**src/rtl/text_overlay.sv**
```systemverilog
// text_overlay: multi-line 8x8 ASCII text overlay for the DVI pixel path.
// Character buffer with write port and clear engine, feeding a 2-stage glyph render pipeline.
`ifndef log2NUM_COLS
`define log2NUM_COLS 11
`endif
`ifndef log2NUM_ROWS
`define log2NUM_ROWS 10
`endif

// Character generator ROM: 64 glyph slots of 8 rows, row 0 at the top, MSB leftmost.
module tcgrom (
    input  logic [8:0] addr,
    output logic [7:0] data
);
    logic [63:0] glyph;

    always_comb begin
        glyph = 64'h0;
        case (addr[8:3])
            6'd1:  glyph = 64'h183C66667E666600; // A
            6'd2:  glyph = 64'h7C66667C66667C00;
            6'd3:  glyph = 64'h3C66606060663C00;
            6'd4:  glyph = 64'h786C6666666C7800;
            6'd5:  glyph = 64'h7E60607860607E00;
            6'd6:  glyph = 64'h7E60607860606000;
            6'd7:  glyph = 64'h3C66606E66663C00;
            6'd8:  glyph = 64'h6666667E66666600;
            6'd9:  glyph = 64'h3C18181818183C00;
            6'd10: glyph = 64'h1E0C0C0C0C6C3800;
            6'd11: glyph = 64'h666C7870786C6600;
            6'd12: glyph = 64'h6060606060607E00;
            6'd13: glyph = 64'h63777F6B63636300;
            6'd14: glyph = 64'h66767E7E6E666600;
            6'd15: glyph = 64'h3C66666666663C00;
            6'd16: glyph = 64'h7C66667C60606000;
            6'd17: glyph = 64'h3C666666663C0E00;
            6'd18: glyph = 64'h7C66667C786C6600;
            6'd19: glyph = 64'h3C66603C06663C00;
            6'd20: glyph = 64'h7E18181818181800;
            6'd21: glyph = 64'h6666666666663C00;
            6'd22: glyph = 64'h66666666663C1800;
            6'd23: glyph = 64'h6363636B7F776300;
            6'd24: glyph = 64'h66663C183C666600;
            6'd25: glyph = 64'h6666663C18181800;
            6'd26: glyph = 64'h7E060C1830607E00; // Z
            6'd48: glyph = 64'h3C666E7666663C00; // 0
            6'd49: glyph = 64'h1818381818187E00;
            6'd50: glyph = 64'h3C66060C30607E00;
            6'd51: glyph = 64'h3C66061C06663C00;
            6'd52: glyph = 64'h060E1E667F060600;
            6'd53: glyph = 64'h7E607C0606663C00;
            6'd54: glyph = 64'h3C66607C66663C00;
            6'd55: glyph = 64'h7E660C1818181800;
            6'd56: glyph = 64'h3C66663C66663C00;
            6'd57: glyph = 64'h3C66663E06663C00; // 9
            default: glyph = 64'h0;
        endcase
    end

    assign data = glyph[{~addr[2:0], 3'b000} +: 8];
endmodule

module text_overlay #(
    parameter  int NUM_CHARS = 16,
    parameter  int NUM_LINES = 4,
    parameter  int X_ORIGIN  = 0,
    parameter  int Y_ORIGIN  = 0,
    localparam int COL_W     = $clog2(NUM_CHARS),
    localparam int LINE_W    = $clog2(NUM_LINES)
) (
    input  logic                     clk,
    input  logic                     rst_n,
    input  logic                     wr_valid,
    output logic                     wr_ready,
    input  logic [LINE_W-1:0]        wr_line,
    input  logic [COL_W-1:0]         wr_col,
    input  logic [7:0]               wr_char,
    input  logic                     wr_inv,
    input  logic                     clr_start,
    output logic                     clr_busy,
    input  logic                     pix_valid,
    input  logic [`log2NUM_COLS-1:0] x,
    input  logic [`log2NUM_ROWS-1:0] y,
    output logic                     px_valid,
    output logic                     px_in_win,
    output logic                     px_out
);
    localparam int DEPTH  = NUM_LINES * NUM_CHARS;
    localparam int ADDR_W = LINE_W + COL_W;
    localparam int X_W    = `log2NUM_COLS;
    localparam int Y_W    = `log2NUM_ROWS;

    typedef enum logic {IDLE, CLEAR} state_t;

    state_t              state_reg;
    logic [ADDR_W-1:0]   clr_cnt_reg;

    logic [8:0]          char_mem [DEPTH];
    logic                mem_we;
    logic [ADDR_W-1:0]   mem_waddr;
    logic [8:0]          mem_wdata;

    logic [X_W:0]        dx;
    logic [Y_W:0]        dy;
    logic                in_win;
    logic [ADDR_W-1:0]   rd_addr;

    logic [8:0]          cell_s1_reg;
    logic                in_win_s1_reg;
    logic [2:0]          bit_s1_reg;
    logic [2:0]          row_s1_reg;
    logic                pv_s1_reg;

    logic [7:0]          ch_fold;
    logic [8:0]          glyph_base;
    logic [8:0]          rom_addr;
    logic [7:0]          rom_data;
    logic                glyph_bit;

    // Clear engine and write handshake; wr_ready is high exactly in IDLE.
    always_ff @(posedge clk or negedge rst_n) begin
        if (!rst_n) begin
            state_reg   <= CLEAR;
            clr_cnt_reg <= '0;
            wr_ready    <= 1'b0;
            clr_busy    <= 1'b1;
        end else begin
            case (state_reg)
                IDLE: begin
                    if (clr_start) begin
                        state_reg   <= CLEAR;
                        clr_cnt_reg <= '0;
                        wr_ready    <= 1'b0;
                        clr_busy    <= 1'b1;
                    end
                end
                CLEAR: begin
                    if (clr_cnt_reg == ADDR_W'(DEPTH - 1)) begin
                        state_reg <= IDLE;
                        wr_ready  <= 1'b1;
                        clr_busy  <= 1'b0;
                    end else begin
                        clr_cnt_reg <= clr_cnt_reg + ADDR_W'(1);
                    end
                end
                default: state_reg <= CLEAR;
            endcase
        end
    end

    always_comb begin
        mem_we    = 1'b0;
        mem_waddr = {wr_line, wr_col};
        mem_wdata = {wr_inv, wr_char};
        if (state_reg == CLEAR) begin
            mem_we    = 1'b1;
            mem_waddr = clr_cnt_reg;
            mem_wdata = 9'h020;
        end else if (wr_valid && wr_ready) begin
            mem_we = 1'b1;
        end
    end

    // Offsets wrap to large values left of / above the origin, so one compare per axis suffices.
    assign dx      = {1'b0, x} - (X_W + 1)'(X_ORIGIN);
    assign dy      = {1'b0, y} - (Y_W + 1)'(Y_ORIGIN);
    assign in_win  = (dx < (X_W + 1)'(8 * NUM_CHARS)) && (dy < (Y_W + 1)'(8 * NUM_LINES));
    assign rd_addr = {dy[LINE_W+2:3], dx[COL_W+2:3]};

    // Buffer is not reset; the read register returns pre-write data on an address collision.
    always_ff @(posedge clk) begin
        if (mem_we) begin
            char_mem[mem_waddr] <= mem_wdata;
        end
        cell_s1_reg <= char_mem[rd_addr];
    end

    always_ff @(posedge clk or negedge rst_n) begin
        if (!rst_n) begin
            in_win_s1_reg <= 1'b0;
            bit_s1_reg    <= 3'd0;
            row_s1_reg    <= 3'd0;
            pv_s1_reg     <= 1'b0;
        end else begin
            in_win_s1_reg <= in_win;
            bit_s1_reg    <= dx[2:0];
            row_s1_reg    <= dy[2:0];
            pv_s1_reg     <= pix_valid;
        end
    end

    // Letters and digits both index the ROM by the low 6 code bits once lowercase is folded.
    always_comb begin
        ch_fold = cell_s1_reg[7:0];
        if (ch_fold >= 8'd97 && ch_fold <= 8'd122) begin
            ch_fold = ch_fold - 8'd32;
        end
        glyph_base = 9'h100;
        if ((ch_fold >= 8'd65 && ch_fold <= 8'd90) || (ch_fold >= 8'd48 && ch_fold <= 8'd57)) begin
            glyph_base = {ch_fold[5:0], 3'b000};
        end
        rom_addr = glyph_base | {6'b0, row_s1_reg};
    end

    tcgrom u_tcgrom (
        .addr (rom_addr),
        .data (rom_data)
    );

    assign glyph_bit = rom_data[~bit_s1_reg];

    always_ff @(posedge clk or negedge rst_n) begin
        if (!rst_n) begin
            px_valid  <= 1'b0;
            px_in_win <= 1'b0;
            px_out    <= 1'b0;
        end else begin
            px_valid  <= pv_s1_reg;
            px_in_win <= in_win_s1_reg;
            px_out    <= in_win_s1_reg & (glyph_bit ^ cell_s1_reg[8]);
        end
    end
endmodule
```
**config.mk**
```make
export PLATFORM = asap7
export DESIGN_NAME = text_overlay
export DESIGN_NICKNAME = d
export VERILOG_FILES = /design/src/rtl/text_overlay.sv
export SDC_FILE = /design/constraint.sdc
export NUM_CORES = 1
export LEC_CHECK = 0
export BUFFER_PORTS_ARGS = -buffer_cell BUFx4_ASAP7_75t_R
export CAP_MARGIN = 20
export CELL_PAD_IN_SITES_DETAIL_PLACEMENT = 1
export CELL_PAD_IN_SITES_GLOBAL_PLACEMENT = 1
export CORE_MARGIN = 1.5
export CORE_UTILIZATION = 40
export CORNER = BC
export DETAILED_ROUTE_END_ITERATION = 10
export MAX_ROUTING_LAYER = M5
export PLACE_DENSITY = 0.69
export REMOVE_ABC_BUFFERS = 1
export SLEW_MARGIN = 0
export SYNTH_ARGS = -nofsm -noshare
export SYNTH_HDL_FRONTEND = slang
export SYNTH_MEMORY_MAX_BITS = 65536
export SYNTH_SLANG_ARGS = --single-unit
```
**constraint.sdc**
```tcl
# times in ps, capacitances in fF
create_clock -name clk -period 280 [get_ports clk]
set_input_delay 56 -clock clk [delete_from_list [all_inputs] [get_ports clk]]
set_output_delay 56 -clock clk [all_outputs]
set_load 5 [all_outputs]
```
# After elaboration in Yosys (flattened, before gate mapping)
# Memories as Yosys holds them, arrays and structs flattened. A register that Yosys moved wholly into a read port is not among the register bits.
# Index checks and enable logic that the tools add are counted.
[op_classes]
n_addsub = 2
magnitude_cmp = 9
eq_ne = 4
shifts = 1
n_mux = 22
n_bitwise = 6
reduce_logical = 8
[ops]
columns = ["op", "count"]
rows = [
  ["64-bit by 7-bit indexed part select with 8-bit output", 1],
  ["6-bit 2-to-1 mux", 3],
  ["9-bit 2-to-1 mux", 2],
  ["8-bit by 7-bit greater-or-equal comparator with 1-bit output (second input constant)", 2],
  ["8-bit by 7-bit <= comparator with 1-bit output (second input constant)", 2],
  ["6-bit one-hot mux with 2 select lines", 1],
  ["11-bit by 8-bit less-than comparator with 1-bit output (second input constant)", 1],
  ["1-bit 2-to-1 mux", 11],
  ["10-bit by 6-bit less-than comparator with 1-bit output (second input constant)", 1],
  ["9-bit by 3-bit OR with 9-bit output", 1],
  ["8-bit by 6-bit greater-or-equal comparator with 1-bit output (second input constant)", 1],
  ["8-bit by 6-bit <= comparator with 1-bit output (second input constant)", 1],
  ["8-bit 2-to-1 mux", 1],
  ["8-bit by 6-bit subtractor with 8-bit output (second input constant)", 1],
  ["6-bit by 1-bit adder with 6-bit output (second input constant)", 1],
  ["6-bit == test (second input constant)", 1],
  ["3-bit inverter", 2],
  ["1-bit one-hot mux with 2 select lines", 3],
  ["1-bit logical AND", 5],
  ["3-bit by 4-bit less-than comparator with 1-bit output (second input constant)", 1],
  ["2-bit != test (second input constant)", 2],
  ["2-bit AND reduction", 2],
  ["1-bit binary-select mux with 3-bit select", 1],
  ["2-bit by 1-bit != test with 1-bit output (second input constant)", 1],
  ["4 further kinds", 4],
]
[totals]
register_bits = 20
ram_bits = 576
romBits = 3136
in_bits = 41
out_inout_bits = 5
wordCells = 65
n_memories = 2
[memory_table]
columns = ["memory", "depth", "width", "read_ports", "rd_ports_with_merged_regs", "write_ports", "line_no", "rtl"]
rows = [
  ["(no name shown)", 64, 49, 1, 0, 0, "19", "case (addr[8:3])"],
  ["char_mem", 64, 9, 1, 1, 1, "98", "logic [8:0] char_mem [DEPTH];"],
]

# Longest topological paths before layout
# Gate-level depths: netlist of run 1.
[logic_depth]
word_depth = 14
mapped_depth = 13
depth_no_buf = 10

# Hierarchy
# A second synthesis of run 1 with hierarchy kept.
[unflattened]
cells_unflattened = 3670
area_unflattened_um2 = 460.203
[by_module_without_submodules]
columns = ["module", "instances", "cells_each", "area_each_um2", "seq_area_each_um2"]
rows = [
  ["text_overlay", 1, 3236, 416.026, 178.168],
  ["tcgrom", 1, 434, 44.177, 0.000],
]

# Worst setup path before layout of run 1
# No wires, ideal clock.
[synth_path]
path_type = "reg-to-reg"
start = "reg cell_s1_reg[3], read port of char_mem"
end = "reg px_out"
setup_ps = 5.2
arrival_time_ps = 297.6
required_time_ps = 274.8
path_slack_ps = -22.8
path_stages_with_launch = 13
n_path_buf = 2
synth_period_minus_slack_ps = 302.8
cell_sequence = "DFFHQNx1 > BUFx3 > BUFx2 > NOR2x1 > NAND2x1 > AO31x2 > AO31x2 > AOI211x1 > OR5x1 > OA211x2 > OA31x2 > OA211x2 > AO21x2"
[synth_between]
elab_chain_len = 14
word_cells_on_any_way = 20
classes_between = "add/sub (1); order compare (6); shift (1); mux (4); bitwise (3); reduce/logical (4); memory (1)"
[synth_lines]
columns = ["element", "line_no", "rtl"]
rows = [
  ["start, declared", "108", "logic [8:0] cell_s1_reg;"],
  ["8-bit by 7-bit greater-or-equal comparator with 1-bit output or 8-bit by 7-bit <= comparator with 1-bit output (tied branches)", "195", "if (ch_fold >= 8'd97 && ch_fold <= 8'd122) begin"],
  ["1-bit logical AND", "195", ""],
  ["8-bit 2-to-1 mux (*)", "195", ""],
  ["8-bit by 7-bit greater-or-equal comparator with 1-bit output, or another cell as far along", "199", "if ((ch_fold >= 8'd65 && ch_fold <= 8'd90) || (ch_fold >= 8'd48 && ch_fold <= 8'd57)) begin"],
  ["1-bit logical AND", "199", ""],
  ["1-bit logical OR", "199", ""],
  ["9-bit 2-to-1 mux (*)", "199", ""],
  ["9-bit by 3-bit OR with 9-bit output (*)", "202", "rom_addr = glyph_base | {6'b0, row_s1_reg};"],
  ["memory read 64 x 49 bit (*)", "--", ""],
  ["64-bit by 7-bit indexed part select with 8-bit output (*)", "60", "assign data = glyph[{~addr[2:0], 3'b000} +: 8];"],
  ["1-bit binary-select mux with 3-bit select (*)", "210", "assign glyph_bit = rom_data[~bit_s1_reg];"],
  ["1-bit 2-to-1 mux (implied by the code) (*)", "210", ""],
  ["1-bit bitwise XOR (*)", "220", "px_out <= in_win_s1_reg & (glyph_bit ^ cell_s1_reg[8]);"],
  ["1-bit AND (*)", "220", ""],
  ["end signal, assigned", "220", ""],
  ["end, declared", "86", "output logic px_out"],
]
# Every way passes the cells marked *; elsewhere a longest branch is shown, timed or not. The select of a mux whose other input is x is not followed.
# A chain may end at the register's enable or synchronous reset.

# Worst setup path after layout of run 1
# Same ends and word-level chain as after synthesis.

==> impl_metrics.csv, run 1 <==
group,metric,value,unit
logic_synthesis,ys_warn_count,1,
clock_network,cts_tree,"done",
sta,fmax,3275,MHz
critical_path,r2r_slack,-25,ps
worst_hold_path,min_delay_path_depth,3,
grt,grt_overflow,0,
grt,grtUsagem3,0.2115,
critical_path,reg2reg_depth,11,
logic_synthesis,synthFlopType,"DFFHQNx1",
floorplanning,rows,123,
layout,num_antenna_cells,0,
sta,final.period_utilization,1.090,
sta,hold_viol,0,
logic_synthesis,synth_top_area_frac,0.3791,
floorplanning,fp.dieW,36.54,um
critical_path,path_max_fanout,8,
floorplanning,die_area,1335,um2
detailed_routing,wl,11.59,mm
detailed_routing,wl_m3,5.699,mm
grt,grt_util_m4,0.01452,
sta,tightest_slew,127.5,ps
detailed_routing,vias_per_cell,7.878,
logic_synthesis,yosysSeqAreaShare,0.3960,
logic_synthesis,synth_cells,3616,
power,peakVddDrop,0.009326,V
layout,area_growth,10.53,%
logic_synthesis,ys_types,41,
detailed_routing,final_antenna_net_count,0,
sta,setup_viol,1,
clock_network,clkTransAtPathRegs,16,ps
critical_path,criticalPathCategory,"reg -> reg",
sta,maxSlewViolCount,0,
layout,nets,3830,
logic_synthesis,async_flop_share,0.03306,
clock_network,cts_root_buffer,"BUFx8",
critical_path,cp-start-kind,"flop",
clock_network,clk_latency,76,ps
detailed_routing,routedLengthm2,4.949,mm
worst_hold_path,hold_path.class,"in -> reg",
sta,maxSlewHeadroom,0.6015,
grt,track_usage,0.1312,
logic_synthesis,syn_avg_cell_area,0.1244,um2
power,power-per-cell-area,26060,nW/um2
sta,period_minus_slack,305.3,ps
logic_synthesis,netlist_area,449.9,um2
worst_hold_path,min_to,"clr_cnt_reg[5]",
clock_network,cts_made_buffers,35,
grt,grt_util_m2,0.2456,
layout,layout-drive-gt1-share,0.3303,
clock_network,cts.path.max_buffers,3,
critical_path,end_kind,"flop",
outcome,violations,"negative setup slack",
detailed_routing,vias,32481,
critical_path,timing.rr.end,"px_out",
layout,largest_reg_flops,576,
layout,layout_commonest_cell,"AO21x1",
logic_synthesis,ys_top_cells_by_area,"DFFHQNx1, AO21x1, NOR2x1",
grt,top_usage_layer,"M2",
floorplanning,coreArea,1112,um2
place,gp_congestion,0.6812,
power,fin_total_pwr,12960,uW
layout,fill_cells,7004,
grt,grt_pass1_wl,17.26,mm
sta,layout_setup_ws,-25.34,ps
detailed_routing,drt_pass1_iterations,4,
outcome,outcome,"finished with violations",
detailed_routing,dr_wl_m4,722,um
detailed_routing,drcViolationCount,0,
grt,grt_pass1_vias,29734,
grt,grt_max_degree,45,
place,dp_hpwl,8.160,mm
worst_hold_path,hp-start,"clr_start",
detailed_routing,drt-initial-drc-count,747,
layout,most-common-layout-cells,"AO21x1, DFFHQNx1, NOR2x1, BUFx3, OA211x2",
floorplanning,floorplan.initialDensity,0.4047,
job,maxCapViolations,0,
logic_synthesis,ys_ff_latch,605,
layout,utilization,0.4473,
sta,rsz0062_at_grt,"true",
critical_path,rr_startpoint,"cell_s1_reg[3]",
sta,final.setup_skew,10.28,ps
floorplanning,ios,46,
detailed_routing,route.detailed.wl_per_inst,2.811,um
critical_path,arrival,374,ps
floorplanning,die_y,36.54,um
clock_network,htreeDepth,2,
critical_path,required,348,ps
logic_synthesis,yosysTopAreaCell,"DFFHQNx1",
clock_network,cts_sinks,605,
place,portBuffers,45,
power,p_leak,0.3357,uW
-- how the worst max path moves through the flow --
stage                   startpoint        endpoint  slack (ps)  depth (start not counted)
CTS                 cell_s1_reg[1]          px_out         -21                         11
finish              cell_s1_reg[3]          px_out         -25                         11
global placement    cell_s1_reg[3]          px_out         -26                         11
global route        cell_s1_reg[2]          px_out         -30                         12
floorplan                     x[3]  cell_s1_reg[3]        -316                          9
detailed placement  cell_s1_reg[3]          px_out         -28                         11
-- worst max-delay path: stages (launching register included) --
cell	delay, ps
DFFHQNx2	52
BUFx6f	20
NOR2x2	10
AO211x2	29
AOI21x1	25
AO32x1	36
AO21x1	18
AO21x1	17
OA221x2	28
OA31x2	18
OA211x2	27
AO21x2	18
-- per-layer routing --
metal / share of wire / vias up
M7: 0 / -
M6: 0 / 0
M5: 0.019 / 0
M4: 0.062 / 142
M3: 0.49 / 1206
M2: 0.43 / 18477
M1: - / 12656
-- final cells by class --
| class | count | area, um2 | share of cell area |
|---|---|---|---|
| clock buffer | 54 | 14.01 | 0.02817 |
| sequential | 605 | 178.2 | 0.3583 |
| multi-input combinational | 2558 | 242.9 | 0.4884 |
| tie | 20 | 0.8748 | 0.001759 |
| tap | 308 | 8.981 | 0.01806 |
| timing repair buffer | 434 | 44.99 | 0.09047 |
| inverter | 135 | 6.036 | 0.01214 |
| clock inverter | 9 | 1.341 | 0.002697 |
-- cell usage after synthesis, types with 3 or more instances --
cell type	number
AND2x2	151
AND3x1	50
AND4x1	17
AND5x1	5
AO211x2	4
AO21x1	746
AO221x1	12
AO22x1	4
AO32x1	9
AOI211x1	10
AOI21x1	58
AOI22x1	3
BUFx2	304
BUFx3	9
BUFx6f	4
DFFASRHQNx1	20
DFFHQNx1	585
INVx1	135
NAND2x1	194
NAND3x1	3
NOR2x1	527
OA211x2	252
OA21x2	162
OA221x2	3
OAI21x1	49
OR2x2	157
OR3x1	104
OR4x1	16
OR5x1	5
XNOR2x2	3
-- metrics by stage --
stage / setup TNS (ps) / area [um2] / cells / hold WS [ps] / worst slack [ps]
floorplan: -38228 / 427.1 / 3317 / 30.21 / -316.0
global placement: -147.0 / 478.0 / 4025 / 31.22 / -25.68
detailed placement: -161.4 / 478.0 / 4025 / 31.35 / -27.94
CTS: -20.91 / 496.4 / 4118 / 0.8797 / -20.91
global route: -62.37 / 497.3 / 4123 / 2.183 / -29.86
finish: -25.34 / 497.3 / 4123 / 7.373 / -25.34
-- report_power, final --
part	internal, uW	leakage, uW	switching, uW
Sequential	4930	0.0880	613
Combinational	2490	0.233	2280
Clock	1420	0.0145	1230
-- logic make-up (layout without fill, tap and decap cells) --
logic type / Yosys count / count (layout) / share of synthesized area
AO/OA/AOI/OAI: 1321 / 1321 / 0.2940
flip-flops: 605 / 605 / 0.3960
XOR/XNOR: 4 / 4 / 0.001426
other: 1 / 20 / 0.00009722
AND/OR/NAND/NOR: 1232 / 1233 / 0.2428
buffers and inverters: 453 / 632 / 0.06565
-- repair_timing --
| action | 4_1_cts | 5_1_grt |
|---|---|---|
| pin swaps | 9 | 5 |
| hold endpoints to repair | 29 | 0 |
| resized for setup | 17 | 15 |
| gates cloned | 0 | 1 |
| endpoints found under the setup margin | 38 | 129 |
| setup buffers | 8 | 4 |
| hold buffers | 22 | 0 |
Note: power is estimated with default switching activity, not from simulation.
==> run 2, diff against run 1 <==
==> constraint.sdc (replaced) <==
# times in ps, capacitances in fF
create_clock -name clk -period 280 [get_ports clk]
set_input_delay 42 -clock clk [delete_from_list [all_inputs] [get_ports clk]]
set_output_delay 42 -clock clk [all_outputs]
set_load 5 [all_outputs]
==> impl_metrics.csv, run 2 (synthesis gave the netlist of run 1 again) <==
group,metric,value,unit
outcome,outcome,"finished with violations",
outcome,violations,"negative setup slack",
layout,num_antenna_cells,0,
layout,seqCellArea,178.2,um2
grt,grt_pass1_vias,29738,
detailed_routing,route.detailed.wl_per_inst,2.802,um
power,clock_power_share,0.201,
layout,nets,3804,
sta,hold_viol,0,
sta,rsz0062_at_grt,"true",
sta,holdWs,8.694,ps
place,dp_slack,-32.99,ps
detailed_routing,vias_per_cell,7.909,
place,gp_congestion,0.6923,
clock_network,cts_tree,"done",
clock_network,cts_sinks,605,
critical_path,path_max_fanout,7,
sta,period_minus_slack,309.0,ps
grt,grt_overflow,0,
place,dp_hpwl,7.978,mm
layout,area_growth,9.637,%
clock_network,cts_root_buffer,"BUFx8",
power,p_leak,0.3323,uW
grt,grt_max_degree,65,
critical_path,cp-start-kind,"flop",
sta,maxSlewViolCount,0,
detailed_routing,drcViolationCount,0,
grt,track_usage,0.1302,
detailed_routing,final_antenna_net_count,0,
critical_path,end_kind,"flop",
sta,maxSlewHeadroom,0.6304,
place,postPlaceCellArea,475.7,um2
clock_network,cts.path.max_buffers,3,
detailed_routing,drt-initial-drc-count,845,
floorplanning,floorplan.initialDensity,0.4047,
sta,final.setup_skew,9.341,ps
clock_network,clkTransAtPathRegs,14,ps
sta,fmax,3236,MHz
clock_network,htreeDepth,2,
sta,layout_setup_ws,-29.03,ps
worst_hold_path,hold_path.class,"in -> reg",
power,power.share.combinational,0.367,
critical_path,criticalPathCategory,"reg -> reg",
sta,setup_viol,1,
floorplanning,fp.dieW,36.54,um
critical_path,arrival,378,ps
floorplanning,ios,46,
detailed_routing,drt_pass1_iterations,5,
sta,tightest_slew,118.3,ps
power,p_seq_frac,0.432,
power,power-per-cell-area,26000,nW/um2
power,intPower,8777,uW
floorplanning,coreArea,1112,um2
layout,multi_input_area,242.6,um2
layout,fill_cells,6994,
layout,largest_reg_flops,576,
power,sw_frac_of_total,0.3155,
grt,grt_pass1_wl,17.15,mm
sta,final.period_utilization,1.104,
place,portBuffers,45,
critical_path,required,349,ps
job,maxCapViolations,0,
layout,layout-drive-gt1-share,0.3233,
power,p_sw,4045,uW
clock_network,clk_latency,75,ps
floorplanning,die_y,36.54,um
power,peakVddDrop,0.007585,V
floorplanning,die_area,1335,um2
floorplanning,rows,123,
detailed_routing,wl,11.47,mm
layout,most-common-layout-cells,"AO21x1, DFFHQNx1, NOR2x1, OA211x2, BUFx3",
clock_network,cts_made_buffers,35,
layout,stdcell_area,493.3,um2
detailed_routing,vias,32379,
layout,layout_commonest_cell,"AO21x1",
[run 2: cell types whose count changed in the layout (fill, tap and decap cells not counted), moves of 2 or more]
cell and change:
BUFx2 +16, BUFx3 -20, BUFx4f -3, BUFx6f -14
INVx3 -4, NAND2x1 +2, NAND2x2 -2, OR3x2 -2
[run 2: metal layers]
metal / vias to the layer above / track usage / wire length (um)
M1: 12599 / - / -
M2: 18378 / 0.2445 / 4885
M3: 1285 / 0.2107 / 5670
M4: 117 / 0.01287 / 712
M5: 0 / 0.01497 / 204
M6: 0 / - / 0
M7: - / - / 0
[run 2: what timing repair did]
item,CTS,global route
endpoints found under the hold margin,37,0
setup buffers,1,1
hold buffers,32,0
pin swaps,5,0
cloned,0,0
gates resized for setup,15,7
endpoints found under the setup margin,36,171
[run 2: layout make-up]
| class | instances | area share |
|---|---|---|
| Clock buffer | 59 | 0.02882 |
| Tie cell | 20 | 0.001773 |
| Tap cell | 308 | 0.01821 |
| Timing Repair Buffer | 409 | 0.08577 |
| Sequential cell | 605 | 0.3612 |
| Clock inverter | 1 | 0.0002069 |
| Multi-Input combinational cell | 2557 | 0.4918 |
| Inverter | 135 | 0.01221 |
[run 2: worst paths after layout]
kind	end	startpoint	cells after the start	slack, ps
worst min-delay path	row_s1_reg[1]	y[1]	4	9
max in group asynchronous	state_reg	rst_n	4	207
min in group asynchronous	row_s1_reg[1]	rst_n	4	13
worst min register to register	px_valid	pv_s1_reg	1	32
worst max register to register	px_out	cell_s1_reg[1]	11	-29
worst max-delay path	px_out	cell_s1_reg[1]	11	-29
[run 2: per-stage QoR]
step                power (uW)  TNS (ps)    util  cells
CTS                      12850    -22.22  0.4434   4093
floorplan                 9248    -38102       -   3317
finish                   12820    -29.03  0.4437   4094
global route             13190    -32.13  0.4437   4094
global placement         10290    -127.1  0.4279   4000
detailed placement       10320    -139.0  0.4279   4000
[run 2: critical path, stage by stage (launching register included)]
cell and delay, ps:
DFFHQNx2 55, BUFx6f 21, XOR2x2 30, NAND2x1 15, AO21x1 23, AOI21x1 13
AOI211x1 16, OR5x1 36, OA211x2 28, OA31x2 18, OA211x2 27, AO21x2 18
[run 2: power groups by stage]
stage                     combinational (uW)  sequential [uW]  clock, uW
after global routing                    4910             5590       2700
after CTS                               4700             5550       2600
after global placement                  4630             5650          0
after floorplan                         3590             5650          0
final                                   4710             5540       2570
after detailed placement                4660             5660          0
==> run 3, diff against run 2 <==
Settings changed: CORE_ASPECT_RATIO set to 1.2.
==> impl_metrics.csv, run 3 (synthesis gave the netlist of run 1 again) <==
group,metric,value,unit
outcome,outcome,"finished with violations",
outcome,violations,"negative setup slack",
critical_path,arrival,386,ps
sta,maxSlewHeadroom,0.5307,
sta,setup_tns,-34.55,ps
clock_network,clkTransAtPathRegs,16,ps
critical_path,crit_chain,"BUFx6f, BUFx3, AO21x1, AND5x2, AO21x1, BUFx3, AO32x1, AO21x1, AO21x1, OA221x2, OA31x2, OA211x2, AO21x2",
layout,area_growth,10.06,%
critical_path,path_delay_family,"compound AO/OA/AOI/OAI gates",
layout,layout-drive-gt1-share,0.3245,
detailed_routing,routedLengthm2,4.602,mm
floorplanning,rows,135,
layout,nets,3808,
detailed_routing,vias_per_cell,7.814,
job,maxCapViolations,0,
floorplanning,die_area,1336,um2
place,gp_congestion,0.7014,
floorplanning,coreArea,1114,um2
detailed_routing,vias,32280,
clock_network,htreeDepth,2,
grt,grt_pass1_vias,29899,
sta,setup_viol,1,
place,postPlaceCellArea,476.0,um2
critical_path,end_kind,"flop",
worst_hold_path,hold_path.class,"in -> reg",
clock_network,clk_latency,75,ps
detailed_routing,drt_pass1_iterations,7,
clock_network,cts_sinks,605,
critical_path,cp_slowest_cell,"DFFHQNx1",
sta,hold_viol,0,
power,power-per-cell-area,26110,nW/um2
critical_path,path_max_fanout,7,
grt,track_usage,0.1304,
layout,num_antenna_cells,0,
power,fin_total_pwr,12930,uW
layout,seqCellArea,178.2,um2
detailed_routing,wl_m3,5.940,mm
floorplanning,floorplan.initialDensity,0.4039,
floorplanning,ios,46,
clock_network,cts_tree,"done",
critical_path,cp_common_cell,"AO21x1",
power,p_leak,0.3325,uW
detailed_routing,drcViolationCount,0,
place,dp_hpwl,8.061,mm
layout,fill_cells,7034,
critical_path,cp_num_buf_inv,3,
sta,layout_setup_ws,-34.55,ps
floorplanning,die_y,39.74,um
place,portBuffers,45,
sta,final.setup_skew,8.723,ps
layout,layout_commonest_cell,"AO21x1",
grt,grt_pass1_wl,17.08,mm
detailed_routing,drt-initial-drc-count,708,
layout,most-common-layout-cells,"AO21x1, DFFHQNx1, NOR2x1, OA211x2, BUFx3",
sta,maxSlewViolCount,0,
sta,tightest_slew,150.2,ps
sta,final.period_utilization,1.123,
clock_network,cts_root_buffer,"BUFx8",
grt,grt_max_degree,61,
critical_path,max_stage_delay,39,ps
layout,utilization,0.4445,
critical_path,required,351,ps
sta,fmax,3179,MHz
critical_path,cp-start-kind,"flop",
detailed_routing,route.detailed.wl_per_inst,2.766,um
detailed_routing,wl,11.43,mm
critical_path,criticalPathCategory,"reg -> reg",
layout,largest_reg_flops,576,
detailed_routing,final_antenna_net_count,0,
clock_network,cts.path.max_buffers,3,
sta,rsz0062_at_grt,"true",
clock_network,cts_made_buffers,34,
floorplanning,fp.dieW,33.62,um
grt,grt_overflow,0,
layout,multi_input_area,242.6,um2
layout,stdcell_area,495.2,um2
sta,period_minus_slack,314.6,ps
detailed_routing,dr_wl_m4,627,um
power,peakVddDrop,0.007368,V
sta,holdWs,8.546,ps
-- run 3: repair_timing --
action,CTS,global route
pin swaps,3,7
hold endpoints to repair,40,0
hold buffers,32,0
endpoints found under the setup margin,6,46
setup buffers,4,3
gates resized for setup,7,9
-- run 3: layer usage --
| layer | track usage | vias to the layer above | share of wire |
|---|---|---|---|
| M4 | 0.01269 | 132 | 0.055 |
| M5 | 0.01703 | 0 | 0.022 |
| M3 | 0.2230 | 1173 | 0.52 |
| M7 | - | - | 0 |
| M6 | - | 0 | 0 |
| M2 | 0.2292 | 18365 | 0.40 |
| M1 | - | 12610 | - |
-- run 3: where the power goes --
group          total [uW]  leakage (uW)  switching (uW)  internal, uW
registers            5530        0.0880             608          4930
logic                4720         0.230            2260          2460
clock network        2670        0.0149            1220          1450
-- run 3: per-stage QoR --
stage,worst slack (ps),instances
after floorplan,-302.0,3317
after global routing,-37.61,4131
after global placement,-36.14,4030
after detailed placement,-38.54,4030
after CTS,-30.22,4128
final,-34.55,4131
-- run 3: worst reg2reg max path, stage by stage, from the launching register on --
cell and delay (ps):
DFFHQNx1 39, BUFx6f 18, BUFx3 15, AO21x1 18
AND5x2 26, AO21x1 22, BUFx3 20, AO32x1 26
AO21x1 19, AO21x1 18, OA221x2 27, OA31x2 19
OA211x2 26, AO21x2 18
-- run 3: final timing paths --
path                       slack [ps]            from            end  depth (start not counted)
min reg2reg                        31       pv_s1_reg       px_valid                          1
max in group asynchronous         204           rst_n      state_reg                          4
min in group asynchronous          12           rst_n  row_s1_reg[1]                          4
min                                 9            x[1]  bit_s1_reg[1]                          4
max reg2reg                       -35  cell_s1_reg[2]         px_out                         13
max                               -35  cell_s1_reg[2]         px_out                         13
-- run 3: layout make-up --
| type | instances | share of cell area |
|---|---|---|
| clock buffer | 51 | 0.02868 |
| multi-input combinational | 2557 | 0.4900 |
| sequential | 605 | 0.3598 |
| clock inverter | 11 | 0.002473 |
| timing repair buffer | 414 | 0.08521 |
| tie | 20 | 0.001767 |
| tap | 338 | 0.01990 |
| inverter | 135 | 0.01216 |
